Note: the PDK is modified. The flow below ran on IHP SG13G2 with a modified .lib file, in which the cells' delays, pin capacitances and power were randomly rescaled. The results are therefore not those of the original IHP SG13G2. The other PDK files (.lef, .gds, wire RC) are unchanged.

## src/rtl/user_proj_gpio.sv

```systemverilog
// Wishbone-mapped GPIO block: output/enable registers, synchronised inputs,
// per-channel edge interrupts folded onto IRQ_LINES level outputs.
module user_proj_gpio #(
  parameter int          NUM_IO    = 16,
  parameter int          IRQ_LINES = 3,
  parameter logic [31:0] BASE_ADDR = 32'h3000_0000
) (
  input  logic                 wb_clk_i,
  input  logic                 wb_rst_ni,
  input  logic                 wbs_cyc_i,
  input  logic                 wbs_stb_i,
  input  logic                 wbs_we_i,
  input  logic [3:0]           wbs_sel_i,
  input  logic [31:0]          wbs_adr_i,
  input  logic [31:0]          wbs_dat_i,
  output logic                 wbs_ack_o,
  output logic [31:0]          wbs_dat_o,
  input  logic [NUM_IO-1:0]    io_in,
  output logic [NUM_IO-1:0]    io_out,
  output logic [NUM_IO-1:0]    io_oeb,
  output logic [IRQ_LINES-1:0] irq
);

  localparam logic [5:0]  OFF_DOUT = 6'h00;
  localparam logic [5:0]  OFF_OE   = 6'h01;
  localparam logic [5:0]  OFF_DIN  = 6'h02;
  localparam logic [5:0]  OFF_EN   = 6'h03;
  localparam logic [5:0]  OFF_RISE = 6'h04;
  localparam logic [5:0]  OFF_STAT = 6'h05;
  localparam logic [5:0]  OFF_ID   = 6'h06;
  localparam logic [31:0] ID_VAL   = 32'h4750_0000 | 32'(NUM_IO);

  // Channels i with i mod IRQ_LINES == k feed irq[k].
  function automatic logic [NUM_IO-1:0] lane_mask(input int k);
    logic [NUM_IO-1:0] m;
    m = '0;
    for (int i = 0; i < NUM_IO; i++) begin
      if ((i % IRQ_LINES) == k) m[i] = 1'b1;
    end
    return m;
  endfunction

  logic [1:0]           r_rst_sync;
  logic                 w_rst_n;
  logic                 r_ack;
  logic [31:0]          r_dat;
  logic [NUM_IO-1:0]    r_dout;
  logic [NUM_IO-1:0]    r_oe;
  logic [NUM_IO-1:0]    r_en;
  logic [NUM_IO-1:0]    r_rise;
  logic [NUM_IO-1:0]    r_stat;
  logic [NUM_IO-1:0]    r_sync1;
  logic [NUM_IO-1:0]    r_din;
  logic [NUM_IO-1:0]    r_prev;
  logic [IRQ_LINES-1:0] r_irq;

  logic                 w_hit;
  logic                 w_wr;
  logic [5:0]           w_off;
  logic [31:0]          w_bmask;
  logic [NUM_IO-1:0]    w_bm;
  logic [NUM_IO-1:0]    w_wd;
  logic [NUM_IO-1:0]    w_event;
  logic [NUM_IO-1:0]    w_w1c;
  logic [NUM_IO-1:0]    w_stat_next;
  logic [NUM_IO-1:0]    w_pend;
  logic [IRQ_LINES-1:0] w_irq_next;
  logic [31:0]          w_rdata;
  logic                 w_unused_ok;

  // Assert asynchronously, release on the second clock edge so every flop
  // below leaves reset on the same edge.
  always_ff @(posedge wb_clk_i or negedge wb_rst_ni) begin
    if (!wb_rst_ni) r_rst_sync <= 2'b00;
    else            r_rst_sync <= {r_rst_sync[0], 1'b1};
  end
  assign w_rst_n = r_rst_sync[1];

  assign w_hit = wbs_cyc_i & wbs_stb_i & ~r_ack &
                 (wbs_adr_i[31:8] == BASE_ADDR[31:8]);
  assign w_wr  = w_hit & wbs_we_i;
  assign w_off = wbs_adr_i[7:2];

  genvar gi;
  generate
    for (gi = 0; gi < 4; gi++) begin : g_lane
      assign w_bmask[gi*8 +: 8] = {8{wbs_sel_i[gi]}};
    end
  endgenerate

  assign w_bm = w_bmask[NUM_IO-1:0];
  assign w_wd = wbs_dat_i[NUM_IO-1:0];

  function automatic logic [NUM_IO-1:0] merge(input logic [NUM_IO-1:0] old_v,
                                              input logic [NUM_IO-1:0] new_v,
                                              input logic [NUM_IO-1:0] bm);
    return (old_v & ~bm) | (new_v & bm);
  endfunction

  assign w_event = r_en & ((r_rise & r_din & ~r_prev) | (~r_rise & ~r_din & r_prev));
  assign w_w1c   = (w_wr && (w_off == OFF_STAT)) ? (w_wd & w_bm) : '0;
  // A fresh event re-sets the bit even if software clears it in the same cycle.
  assign w_stat_next = (r_stat & ~w_w1c) | w_event;
  assign w_pend      = r_stat & r_en;

  generate
    for (gi = 0; gi < IRQ_LINES; gi++) begin : g_irq
      assign w_irq_next[gi] = |(w_pend & lane_mask(gi));
    end
  endgenerate

  always_comb begin
    w_rdata = '0;
    case (w_off)
      OFF_DOUT: w_rdata[NUM_IO-1:0] = r_dout;
      OFF_OE:   w_rdata[NUM_IO-1:0] = r_oe;
      OFF_DIN:  w_rdata[NUM_IO-1:0] = r_din;
      OFF_EN:   w_rdata[NUM_IO-1:0] = r_en;
      OFF_RISE: w_rdata[NUM_IO-1:0] = r_rise;
      OFF_STAT: w_rdata[NUM_IO-1:0] = r_stat;
      OFF_ID:   w_rdata             = ID_VAL;
      default:  w_rdata             = '0;
    endcase
  end

  always_ff @(posedge wb_clk_i or negedge w_rst_n) begin
    if (!w_rst_n) begin
      r_ack   <= 1'b0;
      r_dat   <= '0;
      r_dout  <= '0;
      r_oe    <= '0;
      r_en    <= '0;
      r_rise  <= '0;
      r_stat  <= '0;
      r_sync1 <= '0;
      r_din   <= '0;
      r_prev  <= '0;
      r_irq   <= '0;
    end else begin
      r_ack   <= w_hit;
      r_dat   <= (w_hit && !wbs_we_i) ? w_rdata : 32'h0;
      r_sync1 <= io_in;
      r_din   <= r_sync1;
      r_prev  <= r_din;
      r_stat  <= w_stat_next;
      r_irq   <= w_irq_next;
      if (w_wr) begin
        case (w_off)
          OFF_DOUT: r_dout <= merge(r_dout, w_wd, w_bm);
          OFF_OE:   r_oe   <= merge(r_oe,   w_wd, w_bm);
          OFF_EN:   r_en   <= merge(r_en,   w_wd, w_bm);
          OFF_RISE: r_rise <= merge(r_rise, w_wd, w_bm);
          default:  ;
        endcase
      end
    end
  end

  assign wbs_ack_o = r_ack;
  assign wbs_dat_o = r_dat;
  assign io_out    = r_dout;
  assign io_oeb    = ~r_oe;
  assign irq       = r_irq;

  // Address byte offset and data/lane bits above NUM_IO have no effect.
  assign w_unused_ok = &{1'b0, wbs_adr_i[1:0], wbs_dat_i, w_bmask};

endmodule

```

## config.mk

```make
export PLATFORM = ihp-sg13g2
export DESIGN_NAME = user_proj_gpio
export DESIGN_NICKNAME = d
export VERILOG_FILES = /design/src/rtl/user_proj_gpio.sv
export SDC_FILE = /design/constraint.sdc
export NUM_CORES = 1
export LEC_CHECK = 0
export BUFFER_PORTS_ARGS = -buffer_cell sg13g2_buf_2
export CAP_MARGIN = 20
export CORE_MARGIN = 17
export CORE_UTILIZATION = 40
export DETAILED_ROUTE_END_ITERATION = 8
export HOLD_SLACK_MARGIN = 0.12
export LIB_FILES = /design/modified/sg13g2_stdcell_typ_1p20V_25C.lib
export PLACE_DENSITY_LB_ADDON = 0.12
export SYNTH_ARGS = -nofsm -noshare
export SYNTH_HDL_FRONTEND = slang
export SYNTH_SLANG_ARGS = --single-unit
```

## constraint.sdc

```tcl
create_clock -name wb_clk_i -period 3.3 [get_ports wb_clk_i]
set_input_delay 0.33 -clock wb_clk_i [delete_from_list [all_inputs] [get_ports wb_clk_i]]
set_output_delay 0.33 -clock wb_clk_i [all_outputs]
set_load 0.01 [all_outputs]
```

## ihp-sg13g2_excerpts/config.mk

```make
# From ihp-sg13g2/config.mk (excerpt)
# A value set with ?= is a default, which the design's own settings replace.
export DONT_USE_CELLS += \
sg13g2_lgcp_1 \
sg13g2_sighold \
sg13g2_slgcp_1 \
sg13g2_dfrbp_2
export MIN_ROUTING_LAYER    ?= Metal2
export MAX_ROUTING_LAYER    ?= Metal5
```

## ihp-sg13g2_excerpts/tech.lef

```lef
# From ihp-sg13g2/lef/sg13g2_tech.lef (excerpt)
LAYER Metal2
  TYPE ROUTING ;
  DIRECTION VERTICAL ;
  PITCH 0.48 ;
  WIDTH 0.20 ;
END Metal2
LAYER Metal3
  TYPE ROUTING ;
  DIRECTION HORIZONTAL ;
  PITCH 0.42 ;
  WIDTH 0.20 ;
END Metal3
LAYER Metal4
  TYPE ROUTING ;
  DIRECTION VERTICAL ;
  PITCH 0.48 ;
  WIDTH 0.20 ;
END Metal4
LAYER Metal5
  TYPE ROUTING ;
  DIRECTION HORIZONTAL ;
  PITCH 0.42 ;
  WIDTH 0.20 ;
END Metal5
# From ihp-sg13g2/lef/sg13g2_stdcell.lef (excerpt)
SITE CoreSite
  CLASS CORE ;
  SIZE 0.48 BY 3.78 ;
END CoreSite
```

## ihp-sg13g2_excerpts/setRC.tcl

```tcl
# From ihp-sg13g2/setRC.tcl (excerpt)
# kohm/um and pF/um, for estimates until the routed wires are extracted.
set_layer_rc -layer Metal2 -resistance 2.53519E-03 -capacitance 1.69121E-04
set_layer_rc -layer Metal3 -resistance 1.54329E-03 -capacitance 1.82832E-04
set_layer_rc -layer Metal4 -resistance 6.31424E-04 -capacitance 1.66454E-04
set_layer_rc -layer Metal5 -resistance 6.84051E-04 -capacitance 8.57431E-05
set_wire_rc -signal -resistance 2.07259E-03 -capacitance 1.73072E-04
set_wire_rc -clock -resistance 2.48603E-03 -capacitance 1.44812E-04
```

## ihp-sg13g2_excerpts/modified/cells.lib

```liberty
/* modified .lib (not the original values) */
/* Excerpt of the modified library that the flow read. It holds, for a selection of cell families,
   the type with the most instances after synthesis of the first run. It also covers part of the
   worst setup path after synthesis of the first run. Delay tables are given for some arcs of that
   path, cut to the rows and columns near its slews and loads. Where several tables fit an arc's
   edges, the slowest sets its delay; tables that set no delay on this path are left out. Further
   tables are examples, with their first few index points only. Everything else is left out. */
/* /design/modified/sg13g2_stdcell_typ_1p20V_25C.lib (modified) */
library (sg13g2_stdcell_typ_1p20V_25C) {
  delay_model : table_lookup;
  capacitive_load_unit (1,pf);
  leakage_power_unit : "1pW";
  time_unit : "1ns";
  voltage_unit : "1V";
  input_threshold_pct_fall : 50;
  input_threshold_pct_rise : 50;
  nom_voltage : 1.2;
  output_threshold_pct_fall : 50;
  output_threshold_pct_rise : 50;
  slew_lower_threshold_pct_fall : 20;
  slew_lower_threshold_pct_rise : 20;
  slew_upper_threshold_pct_fall : 80;
  slew_upper_threshold_pct_rise : 80;
  power_lut_template (POWER_7x7ds1) {
    variable_1 : input_transition_time;
    variable_2 : total_output_net_capacitance;
  }
  lu_table_template (TIMING_DELAY_7x7ds1) {
    variable_1 : input_net_transition;
    variable_2 : total_output_net_capacitance;
  }
  power_lut_template (passive_POWER_7x1ds1) {
    variable_1 : input_transition_time;
  }
  cell (sg13g2_a22oi_1) {
    area : 10.8486;
    cell_leakage_power : 104.149;
    pin (Y) {
      direction : "output";
      function : "!((A1*A2)+(B1*B2))";
      max_capacitance : 0.3;
      timing () {
        related_pin : "A1";
        timing_sense : negative_unate;
        timing_type : combinational;
        cell_rise (TIMING_DELAY_7x7ds1) {
          index_1 ("0.0186, 0.0966");
          index_2 ("0.001, 0.0234, 0.039");
          values ( \
            "0.0383935, 0.13174, 0.195776", \
            "0.0582399, 0.155388, 0.219688" \
          );
        }
      }
      internal_power () {
        related_pin : "B2";
        rise_power (POWER_7x7ds1) {
          index_1 ("0.0186, 0.0966");
          index_2 ("0.001, 0.0234");
          values ( \
            "0.00304233, 0.00332961", \
            "0.002731, 0.00306377" \
          );
        }
      }
    }
    pin (A1) {
      direction : "input";
      capacitance : 0.00456231;
    }
    pin (A2) {
      direction : "input";
      capacitance : 0.00455066;
    }
    pin (B1) {
      direction : "input";
      capacitance : 0.00446567;
    }
    pin (B2) {
      direction : "input";
      capacitance : 0.00443262;
    }
  }
  cell (sg13g2_and3_1) {
    area : 12.7008;
    cell_leakage_power : 170.128;
    pin (X) {
      direction : "output";
      function : "(A*B*C)";
      max_capacitance : 0.3;
      timing () {
        related_pin : "A";
        timing_sense : positive_unate;
        timing_type : combinational;
        cell_rise (TIMING_DELAY_7x7ds1) {
          index_1 ("0.0186, 0.0966");
          index_2 ("0.001, 0.0234");
          values ( \
            "0.0845064, 0.155578", \
            "0.114398, 0.185949" \
          );
        }
      }
    }
    pin (A) {
      direction : "input";
      capacitance : 0.00284001;
    }
    pin (B) {
      direction : "input";
      capacitance : 0.00281614;
    }
    pin (C) {
      direction : "input";
      capacitance : 0.00282518;
    }
  }
  cell (sg13g2_buf_1) {
    area : 7.2576;
    cell_leakage_power : 65.087;
    pin (X) {
      direction : "output";
      function : "A";
      max_capacitance : 0.3;
    }
    pin (A) {
      direction : "input";
      capacitance : 0.00233129;
    }
  }
  cell (sg13g2_buf_8) {
    area : 23.5872;
    pin (X) {
      direction : "output";
      function : "A";
      max_capacitance : 2.4;
      timing () {
        related_pin : "A";
        timing_sense : positive_unate;
        timing_type : combinational;
        cell_rise (TIMING_DELAY_7x7ds1) {
          index_1 ("0.0966, 0.174, 0.3294");
          index_2 ("0.001, 0.1872");
          values ( \
            "0.0861842, 0.154279", \
            "0.108814, 0.178716", \
            "0.141536, 0.215544" \
          );
        }
        cell_fall (TIMING_DELAY_7x7ds1) {
          index_1 ("0.0186, 0.0966");
          index_2 ("0.001, 0.1872, 0.312");
          values ( \
            "0.0579975, 0.118297, 0.151158", \
            "0.0921822, 0.153595, 0.186511" \
          );
        }
      }
    }
    pin (A) {
      direction : "input";
      capacitance : 0.00882275;
    }
  }
  cell (sg13g2_dfrbpq_1) {
    area : 48.9888;
    cell_leakage_power : 387.992;
    pin (Q) {
      direction : "output";
      function : "IQ";
      max_capacitance : 0.3;
      timing () {
        related_pin : "CLK";
        timing_sense : non_unate;
        timing_type : rising_edge;
        cell_rise (TIMING_DELAY_7x7ds1) {
          index_1 ("0.0186, 0.0966");
          index_2 ("0.001, 0.0234");
          values ( \
            "0.135991, 0.192754", \
            "0.168678, 0.225941" \
          );
        }
      }
    }
    pin (CLK) {
      direction : "input";
      capacitance : 0.00354519;
      internal_power () {
        rise_power (passive_POWER_7x1ds1) {
          index_1 ("0.0186, 0.0966, 0.174");
          values ( \
            "0.0131457, 0.012686, 0.0127174" \
          );
        }
      }
    }
    pin (D) {
      direction : "input";
      capacitance : 0.00181711;
    }
    pin (RESET_B) {
      direction : "input";
      capacitance : 0.00651092;
    }
    ff (IQ,IQN) {
      clear : "RESET_B'";
      clocked_on : "CLK";
      next_state : "D";
    }
  }
  cell (sg13g2_inv_1) {
    area : 5.4432;
    cell_leakage_power : 49.1425;
    pin (Y) {
      direction : "output";
      function : "!(A)";
      max_capacitance : 0.3;
      timing () {
        related_pin : "A";
        timing_sense : negative_unate;
        timing_type : combinational;
        cell_rise (TIMING_DELAY_7x7ds1) {
          index_1 ("0.0186, 0.0966");
          index_2 ("0.001, 0.0234, 0.039");
          values ( \
            "0.0148066, 0.0611258, 0.0922586", \
            "0.02868, 0.0917129, 0.124086" \
          );
        }
      }
    }
    pin (A) {
      direction : "input";
      capacitance : 0.00418648;
    }
  }
  cell (sg13g2_mux2_1) {
    area : 18.144;
    cell_leakage_power : 147.803;
    pin (X) {
      direction : "output";
      function : "(!S*A0)+(S*A1)";
      max_capacitance : 0.3;
      timing () {
        related_pin : "S";
        timing_sense : negative_unate;
        timing_type : combinational;
        when : "(A0 * !A1)";
        cell_fall (TIMING_DELAY_7x7ds1) {
          index_1 ("0.3294, 0.6408");
          index_2 ("0.001, 0.0234");
          values ( \
            "0.230495, 0.298456", \
            "0.27647, 0.344455" \
          );
        }
      }
      internal_power () {
        related_pin : "S";
        rise_power (POWER_7x7ds1) {
          index_1 ("0.0186, 0.0966");
          index_2 ("0.001, 0.0234, 0.039");
          values ( \
            "0.00717065, 0.00747132, 0.00749305", \
            "0.00709849, 0.00738392, 0.00743005" \
          );
        }
      }
    }
    pin (A0) {
      direction : "input";
      capacitance : 0.00319763;
    }
    pin (A1) {
      direction : "input";
      capacitance : 0.0033173;
    }
    pin (S) {
      direction : "input";
      capacitance : 0.00580786;
    }
  }
  cell (sg13g2_nand4_1) {
    area : 10.8864;
    cell_leakage_power : 65.9317;
    pin (Y) {
      direction : "output";
      function : "!(A*B*C*D)";
      max_capacitance : 0.3;
      timing () {
        related_pin : "C";
        timing_sense : negative_unate;
        timing_type : combinational;
        cell_fall (TIMING_DELAY_7x7ds1) {
          index_1 ("0.0186, 0.0966");
          index_2 ("0.001, 0.0234, 0.039");
          values ( \
            "0.0926519, 0.300823, 0.444157", \
            "0.122663, 0.335909, 0.47973" \
          );
        }
      }
    }
    pin (A) {
      direction : "input";
      capacitance : 0.00341653;
    }
    pin (B) {
      direction : "input";
      capacitance : 0.0035823;
    }
    pin (C) {
      direction : "input";
      capacitance : 0.00360459;
    }
    pin (D) {
      direction : "input";
      capacitance : 0.00356921;
    }
  }
  cell (sg13g2_nor2_1) {
    area : 7.2576;
    cell_leakage_power : 77.1189;
    pin (Y) {
      direction : "output";
      function : "!(A+B)";
      max_capacitance : 0.3;
    }
    pin (A) {
      direction : "input";
      capacitance : 0.00437858;
    }
    pin (B) {
      direction : "input";
      capacitance : 0.00420345;
    }
  }
  cell (sg13g2_nor4_2) {
    area : 21.7728;
    pin (Y) {
      direction : "output";
      function : "!(A+B+C+D)";
      max_capacitance : 0.6;
      timing () {
        related_pin : "D";
        timing_sense : negative_unate;
        timing_type : combinational;
        cell_rise (TIMING_DELAY_7x7ds1) {
          index_1 ("0.0186, 0.0966, 0.174, 0.3294");
          index_2 ("0.001, 0.0468, 0.078, 0.1296");
          values ( \
            "0.0603979, 0.329717, 0.508886, 0.804749", \
            "0.0839411, 0.354565, 0.534427, 0.831155", \
            "0.101278, 0.381051, 0.560739, 0.857519", \
            "0.125527, 0.436878, 0.617633, 0.913564" \
          );
        }
      }
    }
    pin (A) {
      direction : "input";
      capacitance : 0.00829279;
    }
    pin (B) {
      direction : "input";
      capacitance : 0.00823271;
    }
    pin (C) {
      direction : "input";
      capacitance : 0.00816777;
    }
    pin (D) {
      direction : "input";
      capacitance : 0.00796892;
    }
  }
  cell (sg13g2_o21ai_1) {
    area : 9.072;
    cell_leakage_power : 129.173;
    pin (Y) {
      direction : "output";
      function : "!((A1+A2)*B1)";
      max_capacitance : 0.3;
      timing () {
        related_pin : "A1";
        timing_sense : negative_unate;
        timing_type : combinational;
        cell_rise (TIMING_DELAY_7x7ds1) {
          index_1 ("0.0186, 0.0966, 0.174");
          index_2 ("0.001, 0.0234, 0.039");
          values ( \
            "0.0541416, 0.181138, 0.268097", \
            "0.0772321, 0.207386, 0.294574", \
            "0.092246, 0.22985, 0.317357" \
          );
        }
      }
    }
    pin (A1) {
      direction : "input";
      capacitance : 0.00428187;
    }
    pin (A2) {
      direction : "input";
      capacitance : 0.00424256;
    }
    pin (B1) {
      direction : "input";
      capacitance : 0.00407623;
    }
  }
  cell (sg13g2_or4_1) {
    area : 14.5152;
    cell_leakage_power : 109.216;
    pin (X) {
      direction : "output";
      function : "(A+B+C+D)";
      max_capacitance : 0.3;
      timing () {
        related_pin : "A";
        timing_sense : positive_unate;
        timing_type : combinational;
        cell_rise (TIMING_DELAY_7x7ds1) {
          index_1 ("0.0186, 0.0966, 0.174");
          index_2 ("0.001, 0.0234");
          values ( \
            "0.0857885, 0.174233", \
            "0.1405, 0.22875", \
            "0.178307, 0.268125" \
          );
        }
      }
    }
    pin (A) {
      direction : "input";
      capacitance : 0.00266549;
    }
    pin (B) {
      direction : "input";
      capacitance : 0.00257206;
    }
    pin (C) {
      direction : "input";
      capacitance : 0.00253832;
    }
    pin (D) {
      direction : "input";
      capacitance : 0.00245376;
    }
  }
  cell (sg13g2_tiehi) {
    area : 7.2576;
    cell_leakage_power : 36.001;
    pin (L_HI) {
      direction : "output";
      function : "1";
    }
  }
}
```

Results with the modified .lib:
# Yosys cells after proc, flatten, opt, wreduce, memory -nomap -nowiden
# Index checks and enable logic that the tools add are counted.
[word_totals]
ff_bits = 166
in_bits = 89
output_inout_bits = 68
word_cells = 63
[classes]
eq_ne = 7
n_mux = 4
bitwise = 29
n_reduce_logical = 11
[ops]
columns = ["operator", "count"]
rows = [
  ["$and A16 B16 Y16", 12],
  ["$pmux W16 S7", 1],
  ["$not A16 Y16", 6],
  ["$or A16 B16 Y16", 6],
  ["$mux W32", 1],
  ["$eq A24 B22 Y1 const B", 1],
  ["$eq A6 B3 Y1 const B", 3],
  ["$mux W16", 1],
  ["$mux W15", 1],
  ["$eq A6 B2 Y1 const B", 2],
  ["$reduce_or A5 Y1", 2],
  ["$reduce_and A2 Y1", 4],
  ["$eq A6 B1 Y1 const B", 1],
  ["$logic_not A6 Y1", 1],
  ["$reduce_or A6 Y1", 1],
  ["$and A1 B1 Y1", 4],
  ["$logic_and A1 B1 Y1", 2],
  ["$logic_not A1 Y1", 1],
  ["$not A1 Y1", 1],
]

# Longest topological paths before layout
# Gate-level depths: netlist of the first run.
[depth]
word_depth = 9
ltp_mapped = 8
ltp_nobuf = 4

# Worst setup path before layout of the first run
# Ideal clock, no wire load.
[synth_timing]
path_kind = "input to register"
start = "input wbs_adr_i[4]"
end = "register r_en[10]"
setup_ps = 107
arrival_ps = 1476
required_ps = 3193
slack_ps = 1717
stages = 6
n_path_buf = 2
cell_sequence = "buf_8 -> nor4_2 -> buf_8 -> nand4_1 -> nor4_2 -> mux2_1"
[synth_between]
elab_chain_len = 2
[synth_lines]
columns = ["item", "line_no", "text"]
rows = [
  ["from (decl)", "14", "input logic [31:0] wbs_adr_i,"],
  ["$eq A6 B2 Y1", "148", "case (w_off)"],
  ["$reduce_and A2 Y1 (no line)", "-", ""],
  ["to (signal assigned)", "151", "OFF_EN: r_en <= merge(r_en, w_wd, w_bm);"],
  ["to (decl)", "49", "logic [NUM_IO-1:0] r_en;"],
]
# Every way passes these cells.
# A chain may end at the register's enable or synchronous reset.

# Worst setup path after layout of the first run
[layout_timing]
start = "input wbs_adr_i[31]"
end = "register r_en[15]"
[layout_between]
elab_chain_len = 4
[layout_lines]
columns = ["item", "line_no", "text"]
rows = [
  ["$eq A24 B22 Y1", "80", "(wbs_adr_i[31:8] == BASE_ADDR[31:8]);"],
  ["$and A1 B1 Y1", "79", "assign w_hit = wbs_cyc_i & wbs_stb_i & ~r_ack &"],
  ["$and A1 B1 Y1", "81", "assign w_wr = w_hit & wbs_we_i;"],
  ["$reduce_and A2 Y1 (no line)", "-", ""],
]
# Every way passes these cells.

# Use of the excerpt's cells after synthesis of the first run
[synth_cell_usage]
columns = ["lib_cell", "count", "area_um2"]
rows = [
  ["dfrbpq_1", 151, 7397.3],
  ["mux2_1", 64, 1161.2],
  ["buf_1", 43, 312.1],
  ["a22oi_1", 39, 423.1],
  ["inv_1", 33, 179.6],
  ["nand4_1", 23, 250.4],
  ["nor2_1", 20, 145.2],
  ["and3_1", 17, 215.9],
  ["o21ai_1", 16, 145.2],
  ["nor4_2", 7, 152.4],
  ["or4_1", 5, 72.6],
  ["buf_8", 4, 94.3],
  ["tiehi", 1, 7.3],
  ["types not in the excerpt (14)", 123, 1585.8],
  ["all cells", 546, 12142.3],
]

# Worst setup path after synthesis of the first run, arc by arc
# Ideal clock, no wire load.
[synth_path_start]
path_kind = "input to register"
input_arrival_ns = 0.3300
[synth_arcs]
columns = ["lib_cell", "arc", "edge_in_out", "input_slew_ns", "fanout", "load_pF", "cell_delay_ns"]
rows = [
  ["buf_8", "A to X", "fall to fall", 0.0000, 5, 0.0196, 0.0558],
  ["nor4_2", "D to Y", "fall to rise", 0.0206, 4, 0.0201, 0.1734],
  ["buf_8", "A to X", "rise to rise", 0.2197, 10, 0.0415, 0.1339],
  ["nand4_1", "C to Y", "rise to fall", 0.0392, 1, 0.0077, 0.1632],
  ["nor4_2", "D to Y", "fall to rise", 0.1453, 8, 0.0469, 0.3717],
  ["mux2_1", "S to X", "rise to fall", 0.4316, 1, 0.0018, 0.2481],
]
[synth_capture]
arrival_ns = 1.4763
required_ns = 3.1928
slack_ns = 1.7166

Results with the modified .lib:
==> results of run 1 <==
[logic make-up (layout without fill, tap and decap cells)]
logic type	count (synthesis)	after routing
other	2	11
muxes	80	80
and+or+nand+nor	158	158
AOI/OAI and AO/OA	71	71
DFF	151	151
buffers and inverters	84	296
[worst paths after layout]
kind | from | endpoint | depth (start not counted) | slack (ns)
max | wbs_adr_i[31] | r_en[15]$_DFFE_PN0P_ | 7 | 1.39
max reg2reg | wbs_ack_o$_DFF_PN0_ | r_oe[5]$_DFFE_PN0P_ | 5 | 1.62
min | r_sync1[4]$_DFF_PN0_ | r_din[4]$_DFF_PN0_ | 0 | 0.17
max in group asynchronous | r_rst_sync[1]$_DFF_PN0_ | r_oe[2]$_DFFE_PN0P_ | 5 | 1.91
min reg2reg | r_sync1[4]$_DFF_PN0_ | r_din[4]$_DFF_PN0_ | 0 | 0.17
min in group asynchronous | r_rst_sync[1]$_DFF_PN0_ | io_out[11]$_DFFE_PN0P_ | 0 | 0.39
[power by group]
part,internal [W],total [W],switching (W)
logic,0.0000732,0.000161,0.0000882
registers,0.00293,0.00294,0.0000132
clock network,0.00173,0.00243,0.000700
total,0.00473,0.00554,0.000801
[per-stage QoR]
step	power, W	hold slack (ns)	util (%)
floorplan	0.003065	0.1603	-
global placement	0.003104	0.1608	45.21
detailed placement	0.003108	0.1608	45.21
CTS	0.005555	0.1236	51.63
global route	0.005661	0.1685	51.68
finish	0.005535	0.1667	51.68
[flip-flops by register name, summed over array words and instances (netlist names)]
name        cells
irq             3
io_out         16
r_oe           16
r_rst_sync      2
r_din          16
r_en           16
wbs_ack_o       1
r_sync1        16
r_stat         16
wbs_dat_o      17
r_rise         16
r_prev         16
[Yosys cell counts, drive strengths merged]
library cell  number
buf               51
mux2              64
or2                1
a21oi             16
a22oi             39
nand2             18
inv               33
nand3              8
nor2              20
o21ai             16
nand4             23
nand2b            16
and2               4
and3              18
mux4              16
nor2b             17
nor4              25
nor3               3
tiehi              1
or4                5
dfrbpq           151
tielo              1
[metal layers]
layer	share of wire (%)	up-vias	routed length, um
Metal1	-	2531	-
Metal2	51	2206	13860
Metal3	46	85	12590
Metal4	2.3	4	629
Metal5	0.0074	-	2
[area by class of cell]
class	count	area (um2)
Multi-Input combinational cell	309	4110
Fill cell	1634	14280
Inverter	33	179.6
Clock buffer	58	1635
Sequential cell	151	7397
Tie cell	11	79.83
Timing Repair Buffer	205	1874
[what timing repair did]
action / in CTS / in global routing
endpoints found under the setup margin: 0 / 0
hold endpoints to repair: 16 / 2
hold buffers: 16 / 1
==> out/metrics.csv, run 1 <==
metric,value,unit
cts_buffers,49,
endpoint_kind,flop,
ys_ff_latch,151,
post_drt_wl_per_cell,35.31,um
cp.required,3.54,ns
vdd_drop_max,0.005396,V
finalCritPeriodShare,57.89,%
drive_above_1_share,25.42,%
power_density,362.4,mW/mm2
yosysUniqueCellTypes,27,
skew,0.004834,ns
rsz0062_at_grt,no,
mostFrequentLayoutCells,"dfrbpq_1, buf_2, mux2_1",
synth-simple-area-share,13.37,%
dp_slack,1.060,ns
firstDrtPassIters,4,
worst_path_largest_cell_delay,0.57,ns
outcome,"complete, but fails checks",
synth_comb_area_leader,multiplexers,
clk_path_buf_depth,3,
cts_tree,built,
area_delta_synth_final,25.79,%
violations,max-fanout violations,
grt.busiest_layer,Metal2,
layout_commonest_cell,dfrbpq_1,
fanout_violations,1,
ys_seq_area_share,60.92,%
io_pins,157,
grt_max_degree,17,
fin_crit,1.910,ns
synth_top_area_cell,dfrbpq_1,
tapcell.inserted,0,
drc,0,
grtUsagemetal4,0.5329,%
grt_use_total,8.359,%
syn_area,0.01214,mm2
min_path_type,reg -> reg,
root_buffer,buf_8,
synth_xor_xnor_area_share,0,%
hold_viol_final,0,
synth-compound-area-share,5.875,%
p_leak,630.8,nW
synth_area_leaders,"dfrbpq_1, mux2_1, mux4_1",
maxSlewHeadroom,72.63,%
io_buffers,126,
grt_first_pass_wirelength,39810,um
htree_levels,5,
gp_congestion,0.5773,
fp.dieW,208.2,um
fp.dieH,208.2,um
clock_latency,0.34,ns
core_area,0.02956,mm2
grtUsagemetal3,14.00,%
die_area,0.04336,mm2
slowest_stage,nor4_2,
max_freq,523.4,MHz
final_cells,767,
dp_hpwl,19850,um
overflow,0,
post-cts-setup-buffers,0,
cpMostUsedCell,buf_2,
worst-path-max-fanout,8,
cp_num_buf_inv,3,
cp.arrival,2.15,ns
antenna_found_initial,0,
finalWorstSetupSlack,1.390,ns
placed_cells,692,
vias,4826,
place_area,0.01336,mm2
fin_area,0.01528,mm2
grt_pass1_vias,5338,
critical_path_class,in -> reg,
metal2_usage,19.51,%
cap_violations,0,
start_kind,input port,
syn_inst,546,
fp-row-count,45,
crit_family,simple AND/OR/NAND/NOR gates,
wl,27080,um
final_antenna_net_count,0,
yosysWarnings,1,
setup_viol,0,
start_util,41.09,%
layout.nets,849,
tns,0,ns
cts_sinks,151,
syn_area_per_cell,22.24,um2
synth_mux_area_share,14.58,%
drt_iter0_drc,230,
cp_cell_sequence,buf_2 -> nor4_1 -> nand3_1 -> buf_1 -> buf_2 -> nor4_2 -> mux2_1,
diodes,0,
slew_violations,0,
tightestPinTransition,0.6863,ns
yosysTopAreaCellShare,60.92,%
cts_resized,0,
clk_pin_slew,0.03,ns
vias_per_cell,6.292,
Power figures use the tool's default switching activity.
==> inputs of run 2 (changes only) <==
- ABC_AREA: default -> 1
- clock period: 3.3 -> 1.9 ns (I/O delays scaled with it)
Results with the modified .lib:
==> run 2 against run 1 <==
Against the previous run:
- the run still ends with max-fanout violations unresolved
- core utilization increased by 1.4 points
- routed wire length up 11%
- power is 75% higher
- critical path type unchanged
==> out/metrics.csv, run 2 <==
metric,value,unit,change
outcome,"complete, but fails checks",,
violations,max-fanout violations,,
pwr-share-comb,3.0,%,about the same
grt_use_total,9.119,%,+0.76 points
fanout_violations,1,,unchanged
tightestPinTransition,0.4725,ns,-0.2139 ns
max_freq,593.3,MHz,
synth_most_common_cell,dfrbpq_1,,
core_area,0.03071,mm2,+3.9%
power,0.009695,W,+75%
worst-r2r-setup-slack,0.30,ns,-1.32 ns
clk_path_buf_depth,3,,unchanged
tapcell.inserted,0,,unchanged
fin_area,0.01631,mm2,+6.8%
synth_ff_type,dfrbpq_1,,
wl,30110,um,+11%
area_delta_synth_final,29.90,%,
overflow,0,,unchanged
worst-path-max-fanout,8,,unchanged
yosysWarnings,1,,unchanged
clock_latency,0.34,ns,about the same
slew_violations,0,,unchanged
worst_path_largest_cell_delay,0.39,ns,-0.18 ns
pwr-share-seq,53.3,%,+0.2 points
tns,0,ns,unchanged
antenna_found_initial,0,,unchanged
min_delay_worst_endpoint,r_din[11]$_DFF_PN0_,,
io_buffers,126,,unchanged
fp.dieH,211.2,um,+1.4%
clkPwrFrac,43.7,%,-0.3 points
holdWs,0.1666,ns,-0.00004000 ns
critical_path_class,in -> reg,,
fillCellCount,1759,,+7.6%
ys_seq_area_share,58.93,%,-2.0 points
diodes,0,,unchanged
dp_hpwl,22930,um,+15%
io_pins,157,,unchanged
cp.arrival,1.92,ns,-0.23 ns
min_path_type,reg -> reg,,
rsz0062_at_grt,no,,
setup_viol,0,,unchanged
hold_depth,0,,unchanged
largest_reg_flops,17,,unchanged
swShare,14.55,%,+0.080 points
synth_area_leaders,"dfrbpq_1, nand2_1, nand4_1",,
fin_crit,1.685,ns,
p_switching,0.001411,W,+76%
start_kind,input port,,
endpoint_kind,flop,,
start_util,40.87,%,-0.21 points
p_leak,641.2,nW,+1.6%
gp_congestion,0.5176,,-10%
firstDrtPassIters,4,,unchanged
slowest_stage,dlygate4sd3_1,,
r2r-end,r_oe[15]$_DFFE_PN0P_,,
cap_violations,0,,unchanged
vias,6387,,+32%
yosysTopAreaCellShare,58.93,%,-2.0 points
reg2reg_depth,9,,+4
grt_max_degree,17,,unchanged
cp.required,2.14,ns,-1.40 ns
vias_per_cell,6.207,,-1.4%
hold_start,r_sync1[11]$_DFF_PN0_,,
root_buffer,buf_8,,
fp-row-count,46,,+2.2%
grt_first_pass_wirelength,47110,um,+18%
syn_area,0.01255,mm2,+3.4%
p_int,0.008284,W,+75%
die_area,0.04459,mm2,+2.8%
syn_inst,759,,+39%
drt_iter0_drc,379,,+65%
drive_above_1_share,19.53,%,-5.9 points
hold_viol_final,0,,unchanged
cp_cell_sequence,dlygate4sd3_1 -> buf_2 -> nor2_1 -> inv_1 -> nor2_2 -> buf_1 -> buf_1 -> nand4_1 -> dlygate4sd3_1 -> nand2_1,,
synth_commonest_cells,"dfrbpq_1, nand2_1, inv_1, o21ai_1, nand4_1",,
htree_levels,5,,unchanged
final_antenna_net_count,0,,unchanged
skew,0.005173,ns,+0.0003390 ns
layout_commonest_cell,dfrbpq_1,,
cts_buffers,49,,unchanged
synth_top_area_cell,dfrbpq_1,,
maxSlewHeadroom,81.16,%,+8.5 points
mostFrequentLayoutCells,"dfrbpq_1, buf_2, nand2_1",,
crit_family,buffers and inverters,,
cp_num_buf_inv,6,,+3
clk_pin_slew,0.02,ns,about the same
cts_sinks,151,,unchanged
finalCritPeriodShare,88.70,%,
r2r_start,wbs_ack_o$_DFF_PN0_,,
drc,0,,unchanged
utilization,53.10,%,+1.4 points
place_area,0.01406,mm2,+5.2%
syn_area_per_cell,16.54,um2,-26%
vdd_drop_max,0.01220,V,+130%
cts_tree,built,,
post_drt_wl_per_cell,29.26,um,-17%
fp.dieW,211.2,um,+1.4%
layout.nets,1110,,+31%
yosysUniqueCellTypes,25,,-7.4%
ys_ff_latch,151,,unchanged
power_density,594.5,mW/mm2,+64%
grt_pass1_vias,6687,,+25%
## run 2: cells by family after synthesis
| group | after synthesis | share of synthesized area (%) |
|---|---|---|
| buffers and inverters | 142 | 7.386 |
| and+or+nand+nor | 300 | 20.86 |
| DFF | 151 | 58.93 |
| AOI/OAI and AO/OA | 164 | 12.71 |
| other | 2 | 0.1156 |
## run 2: cell type report
type | count | area (um2) | area share, %
Multi-Input combinational cell | 464 | 4215 | 25.85
Clock buffer | 59 | 1642 | 10.07
Sequential cell | 151 | 7399 | 45.37
Tie cell | 11 | 79.83 | 0.4895
Inverter | 79 | 430.0 | 2.637
Timing Repair Buffer | 265 | 2542 | 15.59
## run 2: power by group through the flow
| stage | clock (W) | sequential (W) | combinational (W) |
|---|---|---|---|
| final | 0.00424 | 0.00516 | 0.000289 |
| after CTS | 0.00428 | 0.00516 | 0.000287 |
| after floorplan | 0 | 0.00524 | 0.0000840 |
| after global routing | 0.00443 | 0.00517 | 0.000312 |
| after global placement | 0 | 0.00520 | 0.000230 |
| after detailed placement | 0 | 0.00520 | 0.000235 |
## run 2: layer usage
layer / global-route usage (%) / vias to the layer above / part of all wire (%) / wire (um)
Metal1: - / 3227 / - / -
Metal2: 23.00 / 2991 / 53 / 15970
Metal3: 14.18 / 167 / 44 / 13190
Metal4: 0.2973 / 2 / 3.1 / 919
Metal5: 0 / - / 0.096 / 29
## run 2: worst max-delay path by stage
stage / startpoint / end / slack (ns) / cells past startpoint
6_report: wbs_adr_i[2] / io_out[12]$_DFFE_PN0P_ / 0.21 / 10
5_1_grt: wbs_ack_o$_DFF_PN0_ / r_oe[9]$_DFFE_PN0P_ / 0.07 / 9
4_1_cts: wbs_adr_i[2] / io_out[12]$_DFFE_PN0P_ / 0.24 / 10
3_5_place_dp: wbs_adr_i[23] / r_oe[11]$_DFFE_PN0P_ / 0.16 / 10
3_3_place_gp: wbs_adr_i[23] / r_oe[13]$_DFFE_PN0P_ / 0.20 / 10
2_1_floorplan: r_rst_sync[1]$_DFF_PN0_ / io_out[0]$_DFFE_PN0P_ / 0.18 / 0
## run 2: timing repair
action | 4_1_cts | 5_1_grt
endpoints found under the hold margin | 83 | 0
hold buffers | 37 | 0
setup buffers | 0 | 0
gates resized for setup | 0 | 0
setup endpoints to repair | 0 | 0
## run 2: per-stage QoR
stage | instances | worst slack, ns
global route | 1029 | 0.07079
CTS | 1029 | 0.2428
finish | 1029 | 0.2146
global placement | 933 | 0.2042
floorplan | 768 | 0.1772
detailed placement | 933 | 0.1606
==> inputs of run 3 (changes only) <==
- ABC_AREA: 1 -> default
- CTS_BUF_LIST: default -> sg13g2_buf_4 sg13g2_buf_8
Results with the modified .lib:
==> run 3 against run 2 <==
Against the previous run:
- the run still ends with max-fanout violations unresolved
- highest routed layer is now Metal4
- core utilization fell by 1.7 points
- final cell count down 23%
- fmax rose by 12%
- first-iteration DRC count fell by 39%
==> out/metrics.csv, run 3 (synthesis gave the netlist of run 1 again) <==
metric,value,unit,change
outcome,"complete, but fails checks",,
violations,max-fanout violations,,
drt_iter0_drc,233,,-39%
mostFrequentLayoutCells,"dfrbpq_1, buf_2, mux2_1, buf_1, buf_8",,
setup_viol,0,,unchanged
fanout_violations,1,,unchanged
root_buffer,buf_8,,
placed_cells,706,,-24%
hold_viol_final,0,,unchanged
max_freq,665.6,MHz,+12%
firstDrtPassIters,4,,unchanged
cts_buffers,49,,unchanged
finalCritPeriodShare,79.08,%,-9.6 points
io_buffers,126,,unchanged
rsz0062_at_grt,no,,
fin_crit,1.502,ns,-0.1829 ns
maxSlewHeadroom,80.80,%,-0.36 points
cts_tree,built,,
cp_cell_sequence,nor2_1 -> nand4_1 -> buf_2 -> buf_1 -> or4_1 -> buf_2 -> mux2_1,,
slowest_stage,or4_1,,
power,0.008848,W,-8.7%
grt_use_total,8.325,%,-0.79 points
fp.dieW,208.2,um,-1.4%
layout_commonest_cell,dfrbpq_1,,
start_kind,flop,,
post_drt_wl_per_cell,33.98,um,+16%
drc,0,,unchanged
p_leak,632.9,nW,-1.3%
clock_latency,0.28,ns,-0.06 ns
final_cells,790,,-23%
final_antenna_net_count,0,,unchanged
cpMostUsedCell,buf_2,,
slew_violations,0,,unchanged
die_area,0.04336,mm2,-2.7%
worst-path-max-fanout,8,,unchanged
cp.arrival,1.68,ns,-0.24 ns
cap_violations,0,,unchanged
overflow,0,,unchanged
grt_pass1_vias,5450,,-18%
drive_above_1_share,26.20,%,+6.7 points
skew,0.006230,ns,+0.001056 ns
vias,4971,,-22%
core_area,0.02956,mm2,-3.8%
grt_max_degree,17,,unchanged
gp_congestion,0.5865,,+13%
min_path_type,in -> reg,,
vias_per_cell,6.292,,+1.4%
area_delta_synth_final,25.12,%,
largest_reg_flops,17,,unchanged
wl,26840,um,-11%
power_density,582.3,mW/mm2,-2.0%
antenna_found_initial,0,,unchanged
grt_first_pass_wirelength,40030,um,-15%
dp_slack,0.2000,ns,+0.03941 ns
worst_path_largest_cell_delay,0.29,ns,-0.10 ns
start_util,41.09,%,+0.21 points
clk_path_buf_depth,3,,unchanged
tightestPinTransition,0.4815,ns,+0.009054 ns
endpoint_kind,flop,,
holdWs,0.1369,ns,-0.02970 ns
io_pins,157,,unchanged
clk_pin_slew,0.02,ns,about the same
vdd_drop_max,0.004827,V,-60%
finalWorstSetupSlack,0.3975,ns,+0.1829 ns
dp_hpwl,19950,um,-13%
diodes,0,,unchanged
htree_levels,5,,unchanged
cp.required,2.08,ns,-0.06 ns
tapcell.inserted,0,,unchanged
fp-row-count,45,,-2.2%
fp.dieH,208.2,um,-1.4%
layout.nets,871,,-22%
cts_sinks,151,,unchanged
critical_path_class,reg -> reg,,
tns,0,ns,unchanged
## run 3: cell count changes in the layout (fill, tap and decap cells not counted), sizes merged, moves of 26 or more
cell   delta
nand2    -90
inv      -46
nor2     -30
mux2     +64
and2     -26
o21ai    -51
buf      -26
nand4    -43
a21oi    -33
## run 3: worst paths after layout
kind | from | endpoint | slack (ns) | cells after the start
worst max-delay path | wbs_ack_o$_DFF_PN0_ | io_out[6]$_DFFE_PN0P_ | 0.40 | 7
worst min-delay path | wbs_dat_i[15] | r_rise[15]$_DFFE_PN0P_ | 0.14 | 2
worst max register to register | wbs_ack_o$_DFF_PN0_ | io_out[6]$_DFFE_PN0P_ | 0.40 | 7
worst min register to register | r_sync1[8]$_DFF_PN0_ | r_din[8]$_DFF_PN0_ | 0.17 | 0
max in group asynchronous | r_rst_sync[1]$_DFF_PN0_ | r_sync1[2]$_DFF_PN0_ | 0.85 | 3
min in group asynchronous | wb_rst_ni | r_rst_sync[1]$_DFF_PN0_ | 0.40 | 2
## run 3: cell type report
| type | instances | area (um2) |
|---|---|---|
| Fill cell | 1622 | 14360 |
| Sequential cell | 151 | 7399 |
| Multi-Input combinational cell | 309 | 4110 |
| Timing Repair Buffer | 227 | 2125 |
| Clock buffer | 59 | 1301 |
| Inverter | 33 | 179.6 |
| Tie cell | 11 | 79.83 |
## run 3: critical path: cells and delay by family (launching register included)
| kind | cells | cell delay, ns |
|---|---|---|
| simple gates | 3 | 0.56 |
| buf+inv | 3 | 0.51 |
| mux | 1 | 0.17 |
| flops | 1 | 0.15 |
## run 3: where the power goes
group	switching, W	internal (W)	total (W)
Sequential	0.0000237	0.00508	0.00511
Clock	0.00110	0.00235	0.00345
Combinational	0.000155	0.000139	0.000294
Total	0.00128	0.00757	0.00885
## run 3: through the flow
stage	area, um2	util [%]
after floorplan	12210	-
after global placement	13480	45.62
after detailed placement	13480	45.62
after CTS	15140	51.24
after global routing	15190	51.41
final	15190	51.41
## run 3: repair_timing
item                                   CTS  global route
gates resized for setup                  0             0
hold buffers                            22             3
setup buffers                            0             0
endpoints found under the hold margin   27             3
## run 3: metal layers
| metal | up-vias | wire, um | global-route usage [%] |
|---|---|---|---|
| Metal3 | 86 | 12760 | 14.27 |
| Metal2 | 2316 | 13460 | 19.54 |
| Metal1 | 2569 | - | - |
| Metal4 | 0 | 622 | 0 |
| Metal5 | - | 0 | 0 |
